--- config.mk ---
export PLATFORM = ihp-sg13g2
export DESIGN_NAME = pipe_dmem_arb_flat
export DESIGN_NICKNAME = d
export VERILOG_FILES = /design/src/rtl/pipe_dmem_arb_if.sv /design/src/rtl/pipe_dmem_arb.sv /design/src/flat_wrapper.sv
export SDC_FILE = /design/constraint.sdc
export NUM_CORES = 1
export LEC_CHECK = 0
export BUFFER_PORTS_ARGS = -buffer_cell sg13g2_buf_2
export CORE_MARGIN = 35
export CORE_UTILIZATION = 41
export DETAILED_ROUTE_END_ITERATION = 16
export GPL_TIMING_DRIVEN = 0
export PLACE_DENSITY_LB_ADDON = 0.15
export SETUP_SLACK_MARGIN = 0.02
export SLEW_MARGIN = 20
export SYNTH_ARGS = -nofsm -noshare
export SYNTH_HDL_FRONTEND = slang
export SYNTH_SLANG_ARGS = --single-unit
--- constraint.sdc ---
create_clock -name clock -period 2.1 [get_ports clock]
set_clock_uncertainty 0.05 [all_clocks]
set_input_delay 0.105 -clock clock [delete_from_list [all_inputs] [get_ports clock]]
set_output_delay 0.105 -clock clock [all_outputs]
set_load 0.03 [all_outputs]
--- src/rtl/pipe_dmem_arb_if.sv ---
// Bus bundle for pipe_dmem_arb: MEM-stage port, host (debug/loader) port,
// shared data-RAM port, pipeline stall and performance counters.
// The slave modport is the arbiter's view; master is the surrounding system.
interface pipe_dmem_arb_if;
  logic        cpu_req;
  logic        cpu_we;
  logic [31:0] cpu_addr;
  logic [31:0] cpu_wdata;
  logic [31:0] cpu_rdata;
  logic        host_req;
  logic        host_we;
  logic [31:0] host_addr;
  logic [31:0] host_wdata;
  logic        host_ack;
  logic [31:0] host_rdata;
  logic        mem_we;
  logic [31:0] mem_addr;
  logic [31:0] mem_wdata;
  logic [31:0] mem_rdata;
  logic        cpu_stall;
  logic [15:0] host_grant_cnt;
  logic [15:0] stall_cycle_cnt;

  modport slave (
    input  cpu_req, cpu_we, cpu_addr, cpu_wdata,
    input  host_req, host_we, host_addr, host_wdata,
    input  mem_rdata,
    output cpu_rdata, host_ack, host_rdata,
    output mem_we, mem_addr, mem_wdata,
    output cpu_stall, host_grant_cnt, stall_cycle_cnt
  );

  modport master (
    output cpu_req, cpu_we, cpu_addr, cpu_wdata,
    output host_req, host_we, host_addr, host_wdata,
    output mem_rdata,
    input  cpu_rdata, host_ack, host_rdata,
    input  mem_we, mem_addr, mem_wdata,
    input  cpu_stall, host_grant_cnt, stall_cycle_cnt
  );
endinterface

--- src/rtl/pipe_dmem_arb.sv ---
// pipe_dmem_arb: shares the single data-RAM port between the pipeline MEM
// stage (priority owner) and a host debug/loader port. The host only gets the
// port in cycles where the CPU does not use it; if it is starved for more than
// STARVE_LIMIT contended cycles the pipeline is asked to stall.
// Optional feature macro: DMEM_ARB_PERF_EN enables the saturating
// performance counters; when undefined both counter outputs are tied to 0.
module pipe_dmem_arb #(
  parameter int unsigned STARVE_LIMIT = 8
) (
  input  logic            clock,
  input  logic            resetn,
  pipe_dmem_arb_if.slave  bus
);

  typedef enum logic [1:0] {
    IDLE  = 2'd0,
    WAIT  = 2'd1,
    STALL = 2'd2,
    ACK   = 2'd3
  } state_t;

  localparam logic [7:0] LIMIT_C = 8'(STARVE_LIMIT);

  state_t      state_r;
  state_t      state_nxt_s;
  logic [7:0]  wait_cnt_r;
  logic [7:0]  wait_cnt_nxt_s;
  logic        access_s;
  logic        host_own_s;
  logic        host_ack_r;
  logic        cpu_stall_r;
  logic [31:0] host_rdata_r;

  // The host owns the port only in a cycle the CPU leaves free; never during ACK.
  assign access_s   = (state_r != ACK) && bus.host_req && !bus.cpu_req;
  // While reset is held the CPU always owns the port.
  assign host_own_s = access_s && resetn;

  // Shared RAM port mux: host when it owns the cycle, CPU otherwise.
  always_comb begin
    bus.mem_we    = 1'b0;
    bus.mem_addr  = bus.cpu_addr;
    bus.mem_wdata = bus.cpu_wdata;
    if (host_own_s) begin
      bus.mem_we    = bus.host_we;
      bus.mem_addr  = bus.host_addr;
      bus.mem_wdata = bus.host_wdata;
    end else begin
      bus.mem_we    = bus.cpu_req && bus.cpu_we;
      bus.mem_addr  = bus.cpu_addr;
      bus.mem_wdata = bus.cpu_wdata;
    end
  end

  assign bus.cpu_rdata  = bus.mem_rdata;
  assign bus.host_ack   = host_ack_r;
  assign bus.cpu_stall  = cpu_stall_r;
  assign bus.host_rdata = host_rdata_r;

  // Next-state and wait-counter logic for the host arbitration FSM.
  always_comb begin
    state_nxt_s    = state_r;
    wait_cnt_nxt_s = wait_cnt_r;
    case (state_r)
      IDLE: begin
        if (access_s) begin
          state_nxt_s    = ACK;
          wait_cnt_nxt_s = 8'd0;
        end else if (bus.host_req && bus.cpu_req) begin
          state_nxt_s    = WAIT;
          wait_cnt_nxt_s = 8'd1;
        end else begin
          state_nxt_s    = IDLE;
          wait_cnt_nxt_s = 8'd0;
        end
      end
      WAIT: begin
        if (access_s) begin
          state_nxt_s    = ACK;
          wait_cnt_nxt_s = 8'd0;
        end else if (!bus.host_req) begin
          state_nxt_s    = IDLE;
          wait_cnt_nxt_s = 8'd0;
        end else if ((wait_cnt_r == LIMIT_C) && bus.cpu_req) begin
          state_nxt_s    = STALL;
          wait_cnt_nxt_s = wait_cnt_r;
        end else begin
          state_nxt_s    = WAIT;
          wait_cnt_nxt_s = wait_cnt_r + 8'd1;
        end
      end
      STALL: begin
        if (access_s) begin
          state_nxt_s    = ACK;
          wait_cnt_nxt_s = 8'd0;
        end else if (!bus.host_req) begin
          state_nxt_s    = IDLE;
          wait_cnt_nxt_s = 8'd0;
        end else begin
          state_nxt_s    = STALL;
          wait_cnt_nxt_s = wait_cnt_r;
        end
      end
      ACK: begin
        state_nxt_s    = IDLE;
        wait_cnt_nxt_s = 8'd0;
      end
      default: begin
        state_nxt_s    = IDLE;
        wait_cnt_nxt_s = 8'd0;
      end
    endcase
  end

  // State and wait-counter registers; reset drops any pending host request.
  always_ff @(posedge clock or negedge resetn) begin
    if (!resetn) begin
      state_r    <= IDLE;
      wait_cnt_r <= 8'd0;
    end else begin
      state_r    <= state_nxt_s;
      wait_cnt_r <= wait_cnt_nxt_s;
    end
  end

  // Moore outputs registered from the next state so they track state exactly.
  always_ff @(posedge clock or negedge resetn) begin
    if (!resetn) begin
      host_ack_r  <= 1'b0;
      cpu_stall_r <= 1'b0;
    end else begin
      host_ack_r  <= (state_nxt_s == ACK);
      cpu_stall_r <= (state_nxt_s == STALL);
    end
  end

  // Capture RAM read data at the edge ending a host access; hold otherwise.
  always_ff @(posedge clock or negedge resetn) begin
    if (!resetn) begin
      host_rdata_r <= 32'd0;
    end else if (access_s) begin
      host_rdata_r <= bus.mem_rdata;
    end else begin
      host_rdata_r <= host_rdata_r;
    end
  end

`ifdef DMEM_ARB_PERF_EN
  logic [15:0] grant_cnt_r;
  logic [15:0] stall_cnt_r;

  // Saturating counters: host grants (ACK entries) and stalled cycles.
  always_ff @(posedge clock or negedge resetn) begin
    if (!resetn) begin
      grant_cnt_r <= 16'd0;
      stall_cnt_r <= 16'd0;
    end else begin
      if (access_s && (grant_cnt_r != 16'hFFFF)) begin
        grant_cnt_r <= grant_cnt_r + 16'd1;
      end else begin
        grant_cnt_r <= grant_cnt_r;
      end
      if (cpu_stall_r && (stall_cnt_r != 16'hFFFF)) begin
        stall_cnt_r <= stall_cnt_r + 16'd1;
      end else begin
        stall_cnt_r <= stall_cnt_r;
      end
    end
  end

  assign bus.host_grant_cnt  = grant_cnt_r;
  assign bus.stall_cycle_cnt = stall_cnt_r;
`else
  assign bus.host_grant_cnt  = 16'd0;
  assign bus.stall_cycle_cnt = 16'd0;
`endif

endmodule

--- src/flat_wrapper.sv ---
// flat-port wrapper written by rule: the top's interface ports become plain ports
module pipe_dmem_arb_flat 
#(
  parameter int unsigned STARVE_LIMIT = 8
)
  (clock, resetn, bus_cpu_req, bus_cpu_we, bus_cpu_addr, bus_cpu_wdata, bus_host_req, bus_host_we, bus_host_addr, bus_host_wdata, bus_mem_rdata, bus_cpu_rdata, bus_host_ack, bus_host_rdata, bus_mem_we, bus_mem_addr, bus_mem_wdata, bus_cpu_stall, bus_host_grant_cnt, bus_stall_cycle_cnt);
  pipe_dmem_arb_if bus_i ();
  input  logic clock;
  input  logic resetn;
  input wire logic [$bits(bus_i.cpu_req)-1:0] bus_cpu_req;
  input wire logic [$bits(bus_i.cpu_we)-1:0] bus_cpu_we;
  input wire logic [$bits(bus_i.cpu_addr)-1:0] bus_cpu_addr;
  input wire logic [$bits(bus_i.cpu_wdata)-1:0] bus_cpu_wdata;
  input wire logic [$bits(bus_i.host_req)-1:0] bus_host_req;
  input wire logic [$bits(bus_i.host_we)-1:0] bus_host_we;
  input wire logic [$bits(bus_i.host_addr)-1:0] bus_host_addr;
  input wire logic [$bits(bus_i.host_wdata)-1:0] bus_host_wdata;
  input wire logic [$bits(bus_i.mem_rdata)-1:0] bus_mem_rdata;
  output wire logic [$bits(bus_i.cpu_rdata)-1:0] bus_cpu_rdata;
  output wire logic [$bits(bus_i.host_ack)-1:0] bus_host_ack;
  output wire logic [$bits(bus_i.host_rdata)-1:0] bus_host_rdata;
  output wire logic [$bits(bus_i.mem_we)-1:0] bus_mem_we;
  output wire logic [$bits(bus_i.mem_addr)-1:0] bus_mem_addr;
  output wire logic [$bits(bus_i.mem_wdata)-1:0] bus_mem_wdata;
  output wire logic [$bits(bus_i.cpu_stall)-1:0] bus_cpu_stall;
  output wire logic [$bits(bus_i.host_grant_cnt)-1:0] bus_host_grant_cnt;
  output wire logic [$bits(bus_i.stall_cycle_cnt)-1:0] bus_stall_cycle_cnt;
  assign bus_i.cpu_req = bus_cpu_req;
  assign bus_i.cpu_we = bus_cpu_we;
  assign bus_i.cpu_addr = bus_cpu_addr;
  assign bus_i.cpu_wdata = bus_cpu_wdata;
  assign bus_i.host_req = bus_host_req;
  assign bus_i.host_we = bus_host_we;
  assign bus_i.host_addr = bus_host_addr;
  assign bus_i.host_wdata = bus_host_wdata;
  assign bus_i.mem_rdata = bus_mem_rdata;
  assign bus_cpu_rdata = bus_i.cpu_rdata;
  assign bus_host_ack = bus_i.host_ack;
  assign bus_host_rdata = bus_i.host_rdata;
  assign bus_mem_we = bus_i.mem_we;
  assign bus_mem_addr = bus_i.mem_addr;
  assign bus_mem_wdata = bus_i.mem_wdata;
  assign bus_cpu_stall = bus_i.cpu_stall;
  assign bus_host_grant_cnt = bus_i.host_grant_cnt;
  assign bus_stall_cycle_cnt = bus_i.stall_cycle_cnt;
  pipe_dmem_arb #(.STARVE_LIMIT(STARVE_LIMIT)) u_core (.clock(clock), .resetn(resetn), .bus(bus_i));
endmodule
# Yosys cells after proc, flatten, opt, wreduce, memory -nomap -nowiden

Index checks and enable logic that the tools add are counted.

Register bits: 44
Input port bits: 166
Output and inout bits: 163
Logic and storage cells: 43

Add/subtract/negate cells: 1
Eq/ne operators: 9
Mux-type cells: 19
Reduce and logical (&&, ||, !) cells: 9

Operators by type and width:

| operator                                                        | count |
|---|---|
| 32-bit two-way mux                                              | 2 |
| 8-bit two-way mux                                               | 6 |
| 8-bit case mux with 4 select lines                              | 1 |
| 2-bit two-way mux                                               | 6 |
| 8-bit by 1-bit adder with 8-bit output, second input constant   | 1 |
| 2-bit == test, second input constant                            | 4 |
| 8-bit by 4-bit == test with 1-bit output, second input constant | 1 |
| 2-bit case mux with 4 select lines                              | 1 |
| 1-bit logical AND                                               | 6 |
| 4-bit by 3-bit != test with 1-bit output, second input constant | 1 |
| 1-bit two-way mux                                               | 3 |
| 3-bit by 2-bit != test with 1-bit output, second input constant | 1 |
| 2-bit by 1-bit == test with 1-bit output, second input constant | 1 |
| 2-bit zero test                                                 | 1 |
| 2-bit != test, second input constant                            | 1 |
| 2-bit AND reduction                                             | 1 |
| 1-bit zero test                                                 | 1 |

# Longest topological paths before layout

Gate-level depths: netlist of the first run.

Depth after elaboration: 7
Mapped depth: 7
Mapped depth without buffers: 4

# Least setup slack after synthesis of the first run

No wires, ideal clock.

Kind: flip-flop to output port
Start point: register u_core.state_r[1]
End point: output bus_mem_we
Arrival time: 1,120 ps
Required time: 1,945 ps
Path slack: 825 ps
Stages on the path, launching flop included: 8
Buffers on the path: 3
Cells stage by stage: dfrbpq_1 buf_2 and2_1 nor3_2 nand2_1 buf_2 buf_4 o21ai_1

Word-level cells in the longest chain between the ends: 5

Ends and longest elaborated chain:

| what                            | line                 | RTL |
|---|---|---|
| start, declared                 | pipe_dmem_arb.sv:24  | `state_t state_r;` |
| start signal, assigned          | pipe_dmem_arb.sv:121 | `state_r <= state_nxt_s;` |
| 2-bit != test                   | pipe_dmem_arb.sv:35  | `assign access_s = (state_r != ACK) && bus.host_req && !bus.cpu_req;` |
| 1-bit logical AND (2 in series) | pipe_dmem_arb.sv:35  |  |
| 1-bit logical AND               | pipe_dmem_arb.sv:37  | `assign host_own_s = access_s && resetn;` |
| 1-bit two-way mux               | pipe_dmem_arb.sv:44  | `if (host_own_s) begin` |
| end, declared                   | flat_wrapper.sv:22   | `output wire logic [$bits(bus_i.mem_we)-1:0] bus_mem_we;` |

No other way between the ends.

# Worst setup path in the final report of the first run

Start point: input bus_host_req
End point: output bus_mem_wdata[5]

Word-level cells in the longest chain between the ends: 4

Ends and longest elaborated chain:

| what                            | line                | RTL |
|---|---|---|
| start, declared                 | flat_wrapper.sv:14  | `input wire logic [$bits(bus_i.host_req)-1:0] bus_host_req;` |
| 1-bit logical AND (2 in series) | pipe_dmem_arb.sv:35 |  |
| 1-bit logical AND               | pipe_dmem_arb.sv:37 |  |
| 32-bit two-way mux              | pipe_dmem_arb.sv:44 |  |
| end, declared                   | flat_wrapper.sv:24  | `output wire logic [$bits(bus_i.mem_wdata)-1:0] bus_mem_wdata;` |

No other way between the ends.

==> run_summary.xml, run 1 <==
<?xml version="1.0" encoding="UTF-8"?>
<metrics>
  <group name="placement">
    <metric name="dpl.cell_count" unit="">618</metric>
    <metric name="dp_hpwl" unit="mm">24.6</metric>
    <metric name="placed_area" unit="sq um">8080</metric>
    <metric name="pre_cts_ws" unit="ns">0.231</metric>
    <metric name="placement.io_buffers" unit="">296</metric>
    <metric name="gpl.final_weighted_congestion" unit="">0.782</metric>
  </group>
  <group name="run">
    <metric name="cap_viol_max_count" unit="">0</metric>
  </group>
  <group name="yosys">
    <metric name="syn_area_per_cell" unit="sq um">18.4</metric>
    <metric name="synth-warning-count" unit="">1</metric>
    <metric name="synth.largest_area_cell" unit="">dfrbpq_1</metric>
    <metric name="netlist.area_leader.share" unit="%">42.7</metric>
    <metric name="synth_most_common_cell" unit="">mux2_1</metric>
    <metric name="syn_area" unit="sq um">5050</metric>
    <metric name="post_synth_main_area_contributors" unit="">dfrbpq_1 (43%), mux2_1 (35%), buf_1 (9.8%)</metric>
    <metric name="post_synth_most_frequent_cells" unit="">mux2_1 (96), buf_1 (68), dfrbpq_1 (44)</metric>
    <metric name="netlist_instances" unit="">274</metric>
    <metric name="post_synth_num_cell_types" unit="">25</metric>
    <metric name="ys.flop_type" unit="">dfrbpq_1</metric>
    <metric name="fraction_of_the_yosys_area_taken_by_sequential_cells" unit="%">42.7</metric>
    <metric name="synth_seq_cells" unit="">44</metric>
  </group>
  <group name="routing">
    <metric name="antenna_violating_nets_post_route" unit="">0</metric>
    <metric name="routed-via-count" unit="">3058</metric>
    <metric name="drt-pass1-iter-count" unit="">4</metric>
    <metric name="wire_per_inst" unit="microns">42.3</metric>
    <metric name="detail_route.iter0.violations" unit="">160</metric>
    <metric name="detail_route.drc_violations" unit="">0</metric>
    <metric name="postRouteWirelength" unit="mm">26.8</metric>
    <metric name="avgViaCountPerCell" unit="">4.83</metric>
  </group>
  <group name="clock_tree">
    <metric name="cts_max_level" unit="">3</metric>
    <metric name="cts_inserted_buffers" unit="">9</metric>
    <metric name="clock_latency" unit="ns">0.23</metric>
    <metric name="ctsRootBufferMaster" unit="">buf_4</metric>
    <metric name="clk_pin_slew" unit="ns">0.04</metric>
    <metric name="number_of_buffers_between_clock_root_and_the_deepest_sink" unit="">2</metric>
    <metric name="clock-sinks" unit="">44</metric>
    <metric name="cts_tree" unit="">built</metric>
  </group>
  <group name="floorplanning">
    <metric name="n_tap_cell" unit="">0</metric>
    <metric name="die_width" unit="microns">181</metric>
    <metric name="die_height" unit="microns">181</metric>
    <metric name="die_area" unit="sq um">32700</metric>
    <metric name="design.core.area" unit="sq um">11700</metric>
    <metric name="top_level_ports" unit="">329</metric>
    <metric name="start_util" unit="%">43.0</metric>
    <metric name="placement_rows" unit="">28</metric>
  </group>
  <group name="final_layout">
    <metric name="fillerInstances" unit="">575</metric>
    <metric name="multiInputGateArea" unit="sq um">2280</metric>
    <metric name="finalNonFillerCells" unit="">633</metric>
    <metric name="regArea" unit="sq um">2160</metric>
    <metric name="synthToLayoutAreaGrowth" unit="%">63.6</metric>
    <metric name="postLayoutCellArea" unit="sq um">8260</metric>
    <metric name="share_of_cells_above_drive_strength_1" unit="%">49.6</metric>
    <metric name="diodes" unit="">0</metric>
    <metric name="nets" unit="">797</metric>
    <metric name="finish.utilization" unit="%">70.4</metric>
  </group>
  <group name="timing">
    <metric name="tightest_slew" unit="ns">0.277</metric>
    <metric name="worst_slew_margin_rel" unit="%">89.0</metric>
    <metric name="clock.fmax" unit="MHz">538</metric>
    <metric name="timing.final.max_slew_violations" unit="">0</metric>
    <metric name="grt_setup_unrepaired" unit="">false</metric>
    <metric name="setup_viol_count_final" unit="">0</metric>
    <metric name="finalSetupTns" unit="ns">0</metric>
    <metric name="hold_ws" unit="ns">0.0271</metric>
    <metric name="post-route-min-period" unit="ns">1.86</metric>
    <metric name="hold_viol_final" unit="">0</metric>
    <metric name="drv_fanout" unit="">0</metric>
    <metric name="final.setup.worst_slack" unit="ns">0.241</metric>
    <metric name="layout_worst_path_cycle_share" unit="%">88.5</metric>
  </group>
  <group name="global_routing">
    <metric name="antenna_found_initial" unit="">0</metric>
    <metric name="grt_pass1_vias" unit="">3454</metric>
    <metric name="grt-ovfl-total" unit="">0</metric>
    <metric name="pin_count_of_the_biggest_net_entering_global_routing" unit="">9</metric>
    <metric name="global_route_wire_length_before_repair" unit="mm">34.7</metric>
    <metric name="grt_util_all_layers" unit="%">10.4</metric>
  </group>
  <group name="worst_setup_path">
    <metric name="setup.worst_path.start_class" unit="">input port</metric>
    <metric name="worstPathArrival" unit="ns">1.70</metric>
    <metric name="critPathMaxFanout" unit="">8</metric>
    <metric name="critPathCaptureType" unit="">output pin</metric>
    <metric name="critPathKind" unit="">input port to output pin</metric>
    <metric name="crit_required" unit="ns">1.95</metric>
  </group>
  <group name="power_and_ir_drop">
    <metric name="pwr_per_cell_area" unit="nW/um^2">295</metric>
    <metric name="post-layout-total-power" unit="mW">2.44</metric>
    <metric name="netSwitchingPower" unit="mW">0.682</metric>
    <metric name="vdd_ir_drop_max" unit="mV">2.90</metric>
    <metric name="p_leak" unit="nW">282</metric>
    <metric name="pwr-share-clk" unit="%">14.1</metric>
    <metric name="share_seq_of_total_power" unit="%">52.9</metric>
    <metric name="portion_of_total_power_attributed_to_combinational_logic" unit="%">33.0</metric>
    <metric name="internal_power" unit="mW">1.75</metric>
    <metric name="switching_portion_of_total_power" unit="%">28.0</metric>
  </group>
  <group name="worst_hold_path">
    <metric name="holdCritPathClass" unit="">input port to register</metric>
  </group>
  <group name="status">
    <metric name="status" unit="">completed</metric>
  </group>
</metrics>
path summary, 6_finish.rpt:
check,from,end,slack [ns],cells past startpoint
max,bus_host_req,bus_mem_wdata[5],0.24,11
min,bus_mem_rdata[30],u_core.bus.host_rdata[30],0.03,2
max reg2reg,u_core.state_r[1],u_core.bus.host_rdata[26],0.63,7
min reg2reg,u_core.bus.host_rdata[12],u_core.bus.host_rdata[12],0.27,1
max in group asynchronous,resetn,u_core.bus.host_rdata[9],1.28,4
min in group asynchronous,resetn,u_core.bus.host_rdata[31],0.18,2
repair_timing:
action,CTS,global route
gates cloned,0,0
pin swaps,1,0
endpoints found under the setup margin,40,22
gates resized for setup,0,1
setup buffers,1,0
endpoints found under the hold margin,1,0
hold buffers,1,0
flip-flops by register name (all words and copies together) (netlist names):
| signal | count |
|---|---|
| u_core.wait_cnt_r | 8 |
| u_core.bus.cpu_stall | 1 |
| u_core.state_r | 2 |
| u_core.bus.host_rdata | 32 |
| u_core.bus.host_ack | 1 |
worst max-delay path, stage by stage:
cell           delay [ns]
dlygate4sd3_1        0.36
buf_2                0.09
inv_1                0.07
nor3_2               0.05
nand2_1              0.06
buf_2                0.10
buf_2                0.15
buf_4                0.14
buf_1                0.22
mux2_1               0.22
buf_2                0.14
layout make-up:
cell class,instances,area share [%]
flip-flops and latches,44,26.1
clock inverters,4,0.264
tie cells,32,2.81
repair buffers,315,34.3
clock buffers,9,1.58
multi-input cells,151,27.6
plain buffers,75,7.08
inverters,3,0.198
cell usage in the layout, fill, tap and decap left out:
cell type,netlist,final
buf_2,2,299
mux2_1,96,96
buf_1,68,85
dfrbpq_1,44,44
tielo,1,32
buf_4,5,14
inv_1,3,7
nand2_1,7,7
nor2_1,7,7
o21ai_1,7,7
a21oi_1,5,5
a22oi_1,4,4
and2_1,3,3
nor2b_1,3,3
or3_1,3,3
xnor2_1,3,3
and4_1,2,2
nand2b_1,2,2
or2_1,2,2
nand3_1,2,2
nor3_2,1,1
nor4_1,1,1
nand4_1,1,1
xor2_1,1,1
a221oi_1,1,1
dlygate4sd3_1,0,1
routing by layer:
metal | vias up | wire (microns) | global-route usage, % | part of all wire (%)
Metal5 | - | 184 | 0.273 | 0.69
Metal4 | 6 | 835 | 1.20 | 3.1
Metal3 | 61 | 14700 | 20.5 | 55
Metal2 | 1376 | 11100 | 19.6 | 41
Metal1 | 1615 | - | - | -
power groups by stage:
| stage | clock, mW | combinational, mW | sequential, mW |
|---|---|---|---|
| after floorplan | 0 | 0.332 | 1.40 |
| after global placement | 0 | 0.776 | 1.30 |
| after detailed placement | 0 | 0.794 | 1.30 |
| after CTS | 0.353 | 0.798 | 1.29 |
| after global routing | 0.386 | 0.843 | 1.30 |
| final | 0.344 | 0.803 | 1.29 |
kinds of logic after synthesis:
kind of cell,count (synthesis),synth area share (%)
mux,96,34.5
buf+inv,78,11.9
flops,44,42.7
simple gates,34,6.26
compound gates,17,3.31
xor+xnor,4,1.15
other cells,1,0.144
Power figures use the tool's default switching activity.
==> run 2, diff against run 1 <==
Settings changed: RECOVER_POWER from default to 25.
==> run 2 against run 1 <==
  * Design area fell by 0.70%
  * Worst hold slack about the same
  * Final cell count stayed put
  * Sequential cell count stayed put
  * Sequential share of layout area increased by 0.18 points
  * Register-to-register slack is essentially flat
  * Combinational power down 1%
  * Clock-buffer cell count did not move
  * Largest power group unchanged
==> run_summary.xml, run 2 (synthesis gave the netlist of run 1 again) <==
<?xml version="1.0" encoding="UTF-8"?>
<metrics>
  <group name="clock_tree">
    <metric name="number_of_buffers_between_clock_root_and_the_deepest_sink" unit="">2</metric>
    <metric name="ctsRootBufferMaster" unit="">buf_4</metric>
    <metric name="clock_latency" unit="ns">0.23</metric>
    <metric name="clock-sinks" unit="">44</metric>
    <metric name="cts_tree" unit="">built</metric>
    <metric name="clk_pin_slew" unit="ns">0.04</metric>
    <metric name="cts_max_level" unit="">3</metric>
    <metric name="cts_inserted_buffers" unit="">9</metric>
  </group>
  <group name="worst_setup_path">
    <metric name="crit_path_top_delay_cell" unit="">dlygate4sd3_1</metric>
    <metric name="critPathMaxFanout" unit="">8</metric>
    <metric name="crit_required" unit="ns">1.95</metric>
    <metric name="flop_to_flop_setup_slack" unit="ns">0.63</metric>
    <metric name="crit_family" unit="">buffers and inverters</metric>
    <metric name="timing.critical_path.slowest_cell_delay" unit="ns">0.36</metric>
    <metric name="series_of_cell_instances_along_the_critical_path" unit="">dlygate4sd3_1 &gt; buf_2 &gt; inv_1 &gt; nor3_2 &gt; nand2_1 &gt; buf_2 &gt; buf_2 &gt; buf_4 &gt; buf_1 &gt; mux2_1 &gt; buf_2</metric>
    <metric name="critPathKind" unit="">input port to output pin</metric>
    <metric name="most_used_cell_along_the_critical_path" unit="">buf_2</metric>
    <metric name="worst-path-buf-inv" unit="">8</metric>
    <metric name="critPathCaptureType" unit="">output pin</metric>
    <metric name="worstPathArrival" unit="ns">1.70</metric>
    <metric name="setup.worst_path.start_class" unit="">input port</metric>
  </group>
  <group name="floorplanning">
    <metric name="n_tap_cell" unit="">0</metric>
    <metric name="die_area" unit="sq um">32700</metric>
    <metric name="die_height" unit="microns">181</metric>
    <metric name="design.core.area" unit="sq um">11700</metric>
    <metric name="top_level_ports" unit="">329</metric>
    <metric name="start_util" unit="%">43.0</metric>
    <metric name="placement_rows" unit="">28</metric>
    <metric name="die_width" unit="microns">181</metric>
  </group>
  <group name="final_layout">
    <metric name="synthToLayoutAreaGrowth" unit="%">62.5</metric>
    <metric name="share_of_cells_above_drive_strength_1" unit="%">44.5</metric>
    <metric name="diodes" unit="">0</metric>
    <metric name="largest_register_ffs" unit="">32</metric>
    <metric name="layout_commonest_cell" unit="">buf_2</metric>
    <metric name="nets" unit="">797</metric>
    <metric name="final_cell_mix" unit="">buf_2 (267), buf_1 (117), mux2_1 (96), dfrbpq_1 (44), tielo (32)</metric>
    <metric name="finalNonFillerCells" unit="">633</metric>
    <metric name="fillerInstances" unit="">590</metric>
    <metric name="postLayoutCellArea" unit="sq um">8200</metric>
  </group>
  <group name="run">
    <metric name="cap_viol_max_count" unit="">0</metric>
  </group>
  <group name="timing">
    <metric name="layout_worst_path_cycle_share" unit="%">88.5</metric>
    <metric name="hold_viol_final" unit="">0</metric>
    <metric name="hold_ws" unit="ns">0.0267</metric>
    <metric name="timing.final.max_slew_violations" unit="">0</metric>
    <metric name="worst_slew_margin_rel" unit="%">88.9</metric>
    <metric name="setup_viol_count_final" unit="">0</metric>
    <metric name="grt_setup_unrepaired" unit="">false</metric>
    <metric name="finalSetupTns" unit="ns">0</metric>
    <metric name="tightest_slew" unit="ns">0.277</metric>
    <metric name="drv_fanout" unit="">0</metric>
    <metric name="post-route-min-period" unit="ns">1.86</metric>
    <metric name="clock.fmax" unit="MHz">538</metric>
  </group>
  <group name="placement">
    <metric name="placement.io_buffers" unit="">296</metric>
    <metric name="dp_hpwl" unit="mm">24.6</metric>
    <metric name="placed_area" unit="sq um">8080</metric>
    <metric name="gpl.final_weighted_congestion" unit="">0.782</metric>
    <metric name="dpl.cell_count" unit="">618</metric>
  </group>
  <group name="routing">
    <metric name="drt-pass1-iter-count" unit="">4</metric>
    <metric name="postRouteWirelength" unit="mm">26.7</metric>
    <metric name="routed-via-count" unit="">3064</metric>
    <metric name="wire_per_inst" unit="microns">42.2</metric>
    <metric name="antenna_violating_nets_post_route" unit="">0</metric>
    <metric name="avgViaCountPerCell" unit="">4.84</metric>
    <metric name="detail_route.iter0.violations" unit="">150</metric>
    <metric name="detail_route.drc_violations" unit="">0</metric>
  </group>
  <group name="global_routing">
    <metric name="grt_pass1_vias" unit="">3454</metric>
    <metric name="antenna_found_initial" unit="">0</metric>
    <metric name="grt-ovfl-total" unit="">0</metric>
    <metric name="global_route_wire_length_before_repair" unit="mm">34.7</metric>
    <metric name="pin_count_of_the_biggest_net_entering_global_routing" unit="">9</metric>
    <metric name="grt_util_all_layers" unit="%">10.4</metric>
  </group>
  <group name="status">
    <metric name="status" unit="">completed</metric>
  </group>
  <group name="power_and_ir_drop">
    <metric name="p_leak" unit="nW">282</metric>
    <metric name="vdd_ir_drop_max" unit="mV">3.70</metric>
    <metric name="pwr_per_cell_area" unit="nW/um^2">296</metric>
  </group>
  <group name="worst_hold_path">
    <metric name="holdCritPathClass" unit="">input port to register</metric>
  </group>
</metrics>
[run 2: final timing paths]
| check | start | endpoint | depth (start not counted) |
|---|---|---|---|
| max | bus_host_req | bus_mem_wdata[5] | 11 |
| min | bus_mem_rdata[30] | u_core.bus.host_rdata[30] | 2 |
| max reg2reg | u_core.state_r[1] | u_core.bus.host_rdata[3] | 7 |
| min reg2reg | u_core.bus.host_rdata[12] | u_core.bus.host_rdata[12] | 1 |
| max in group asynchronous | resetn | u_core.bus.host_rdata[9] | 4 |
| min in group asynchronous | resetn | u_core.bus.host_rdata[31] | 2 |
[run 2: per-layer routing]
layer / routed length [microns] / part of all wire, % / GRT usage (%) / up-vias
Metal5: 273 / 1.0 / 0.273 / -
Metal4: 883 / 3.3 / 1.20 / 10
Metal1: - / - / - / 1616
Metal2: 11000 / 41 / 19.6 / 1376
Metal3: 14600 / 55 / 20.5 / 62
[run 2: final cells by class]
class | instances | area, sq um | share of cell area (%)
clock buffer | 9 | 131 | 1.59
sequential | 44 | 2160 | 26.3
timing repair buffer | 315 | 2780 | 33.9
tie | 32 | 232 | 2.83
inverter | 3 | 16.3 | 0.199
multi-input combinational | 151 | 2280 | 27.8
buffer | 75 | 584 | 7.13
clock inverter | 4 | 21.8 | 0.266
[run 2: power breakdown]
part / switching (mW) / total (mW) / internal (mW)
sequential: 0.0345 / 1.29 / 1.25
clock: 0.180 / 0.343 / 0.163
combinational: 0.465 / 0.795 / 0.330
total: 0.679 / 2.43 / 1.75
[run 2: stage by stage]
stage / util, % / setup WS (ns) / power [mW]
after floorplan: - / 0.825 / 1.73
after global placement: 67.8 / 0.579 / 2.07
after detailed placement: 68.8 / 0.231 / 2.10
after CTS: 70.3 / 0.112 / 2.44
after global routing: 69.9 / 0.104 / 2.52
final: 69.9 / 0.242 / 2.43
[run 2: repair_timing]
item	4_1_cts	5_1_grt
endpoints found under the setup margin	40	22
pin swaps	1	0
gates resized for setup	0	1
setup buffers	1	0
endpoints found under the hold margin	1	0
hold buffers	1	0
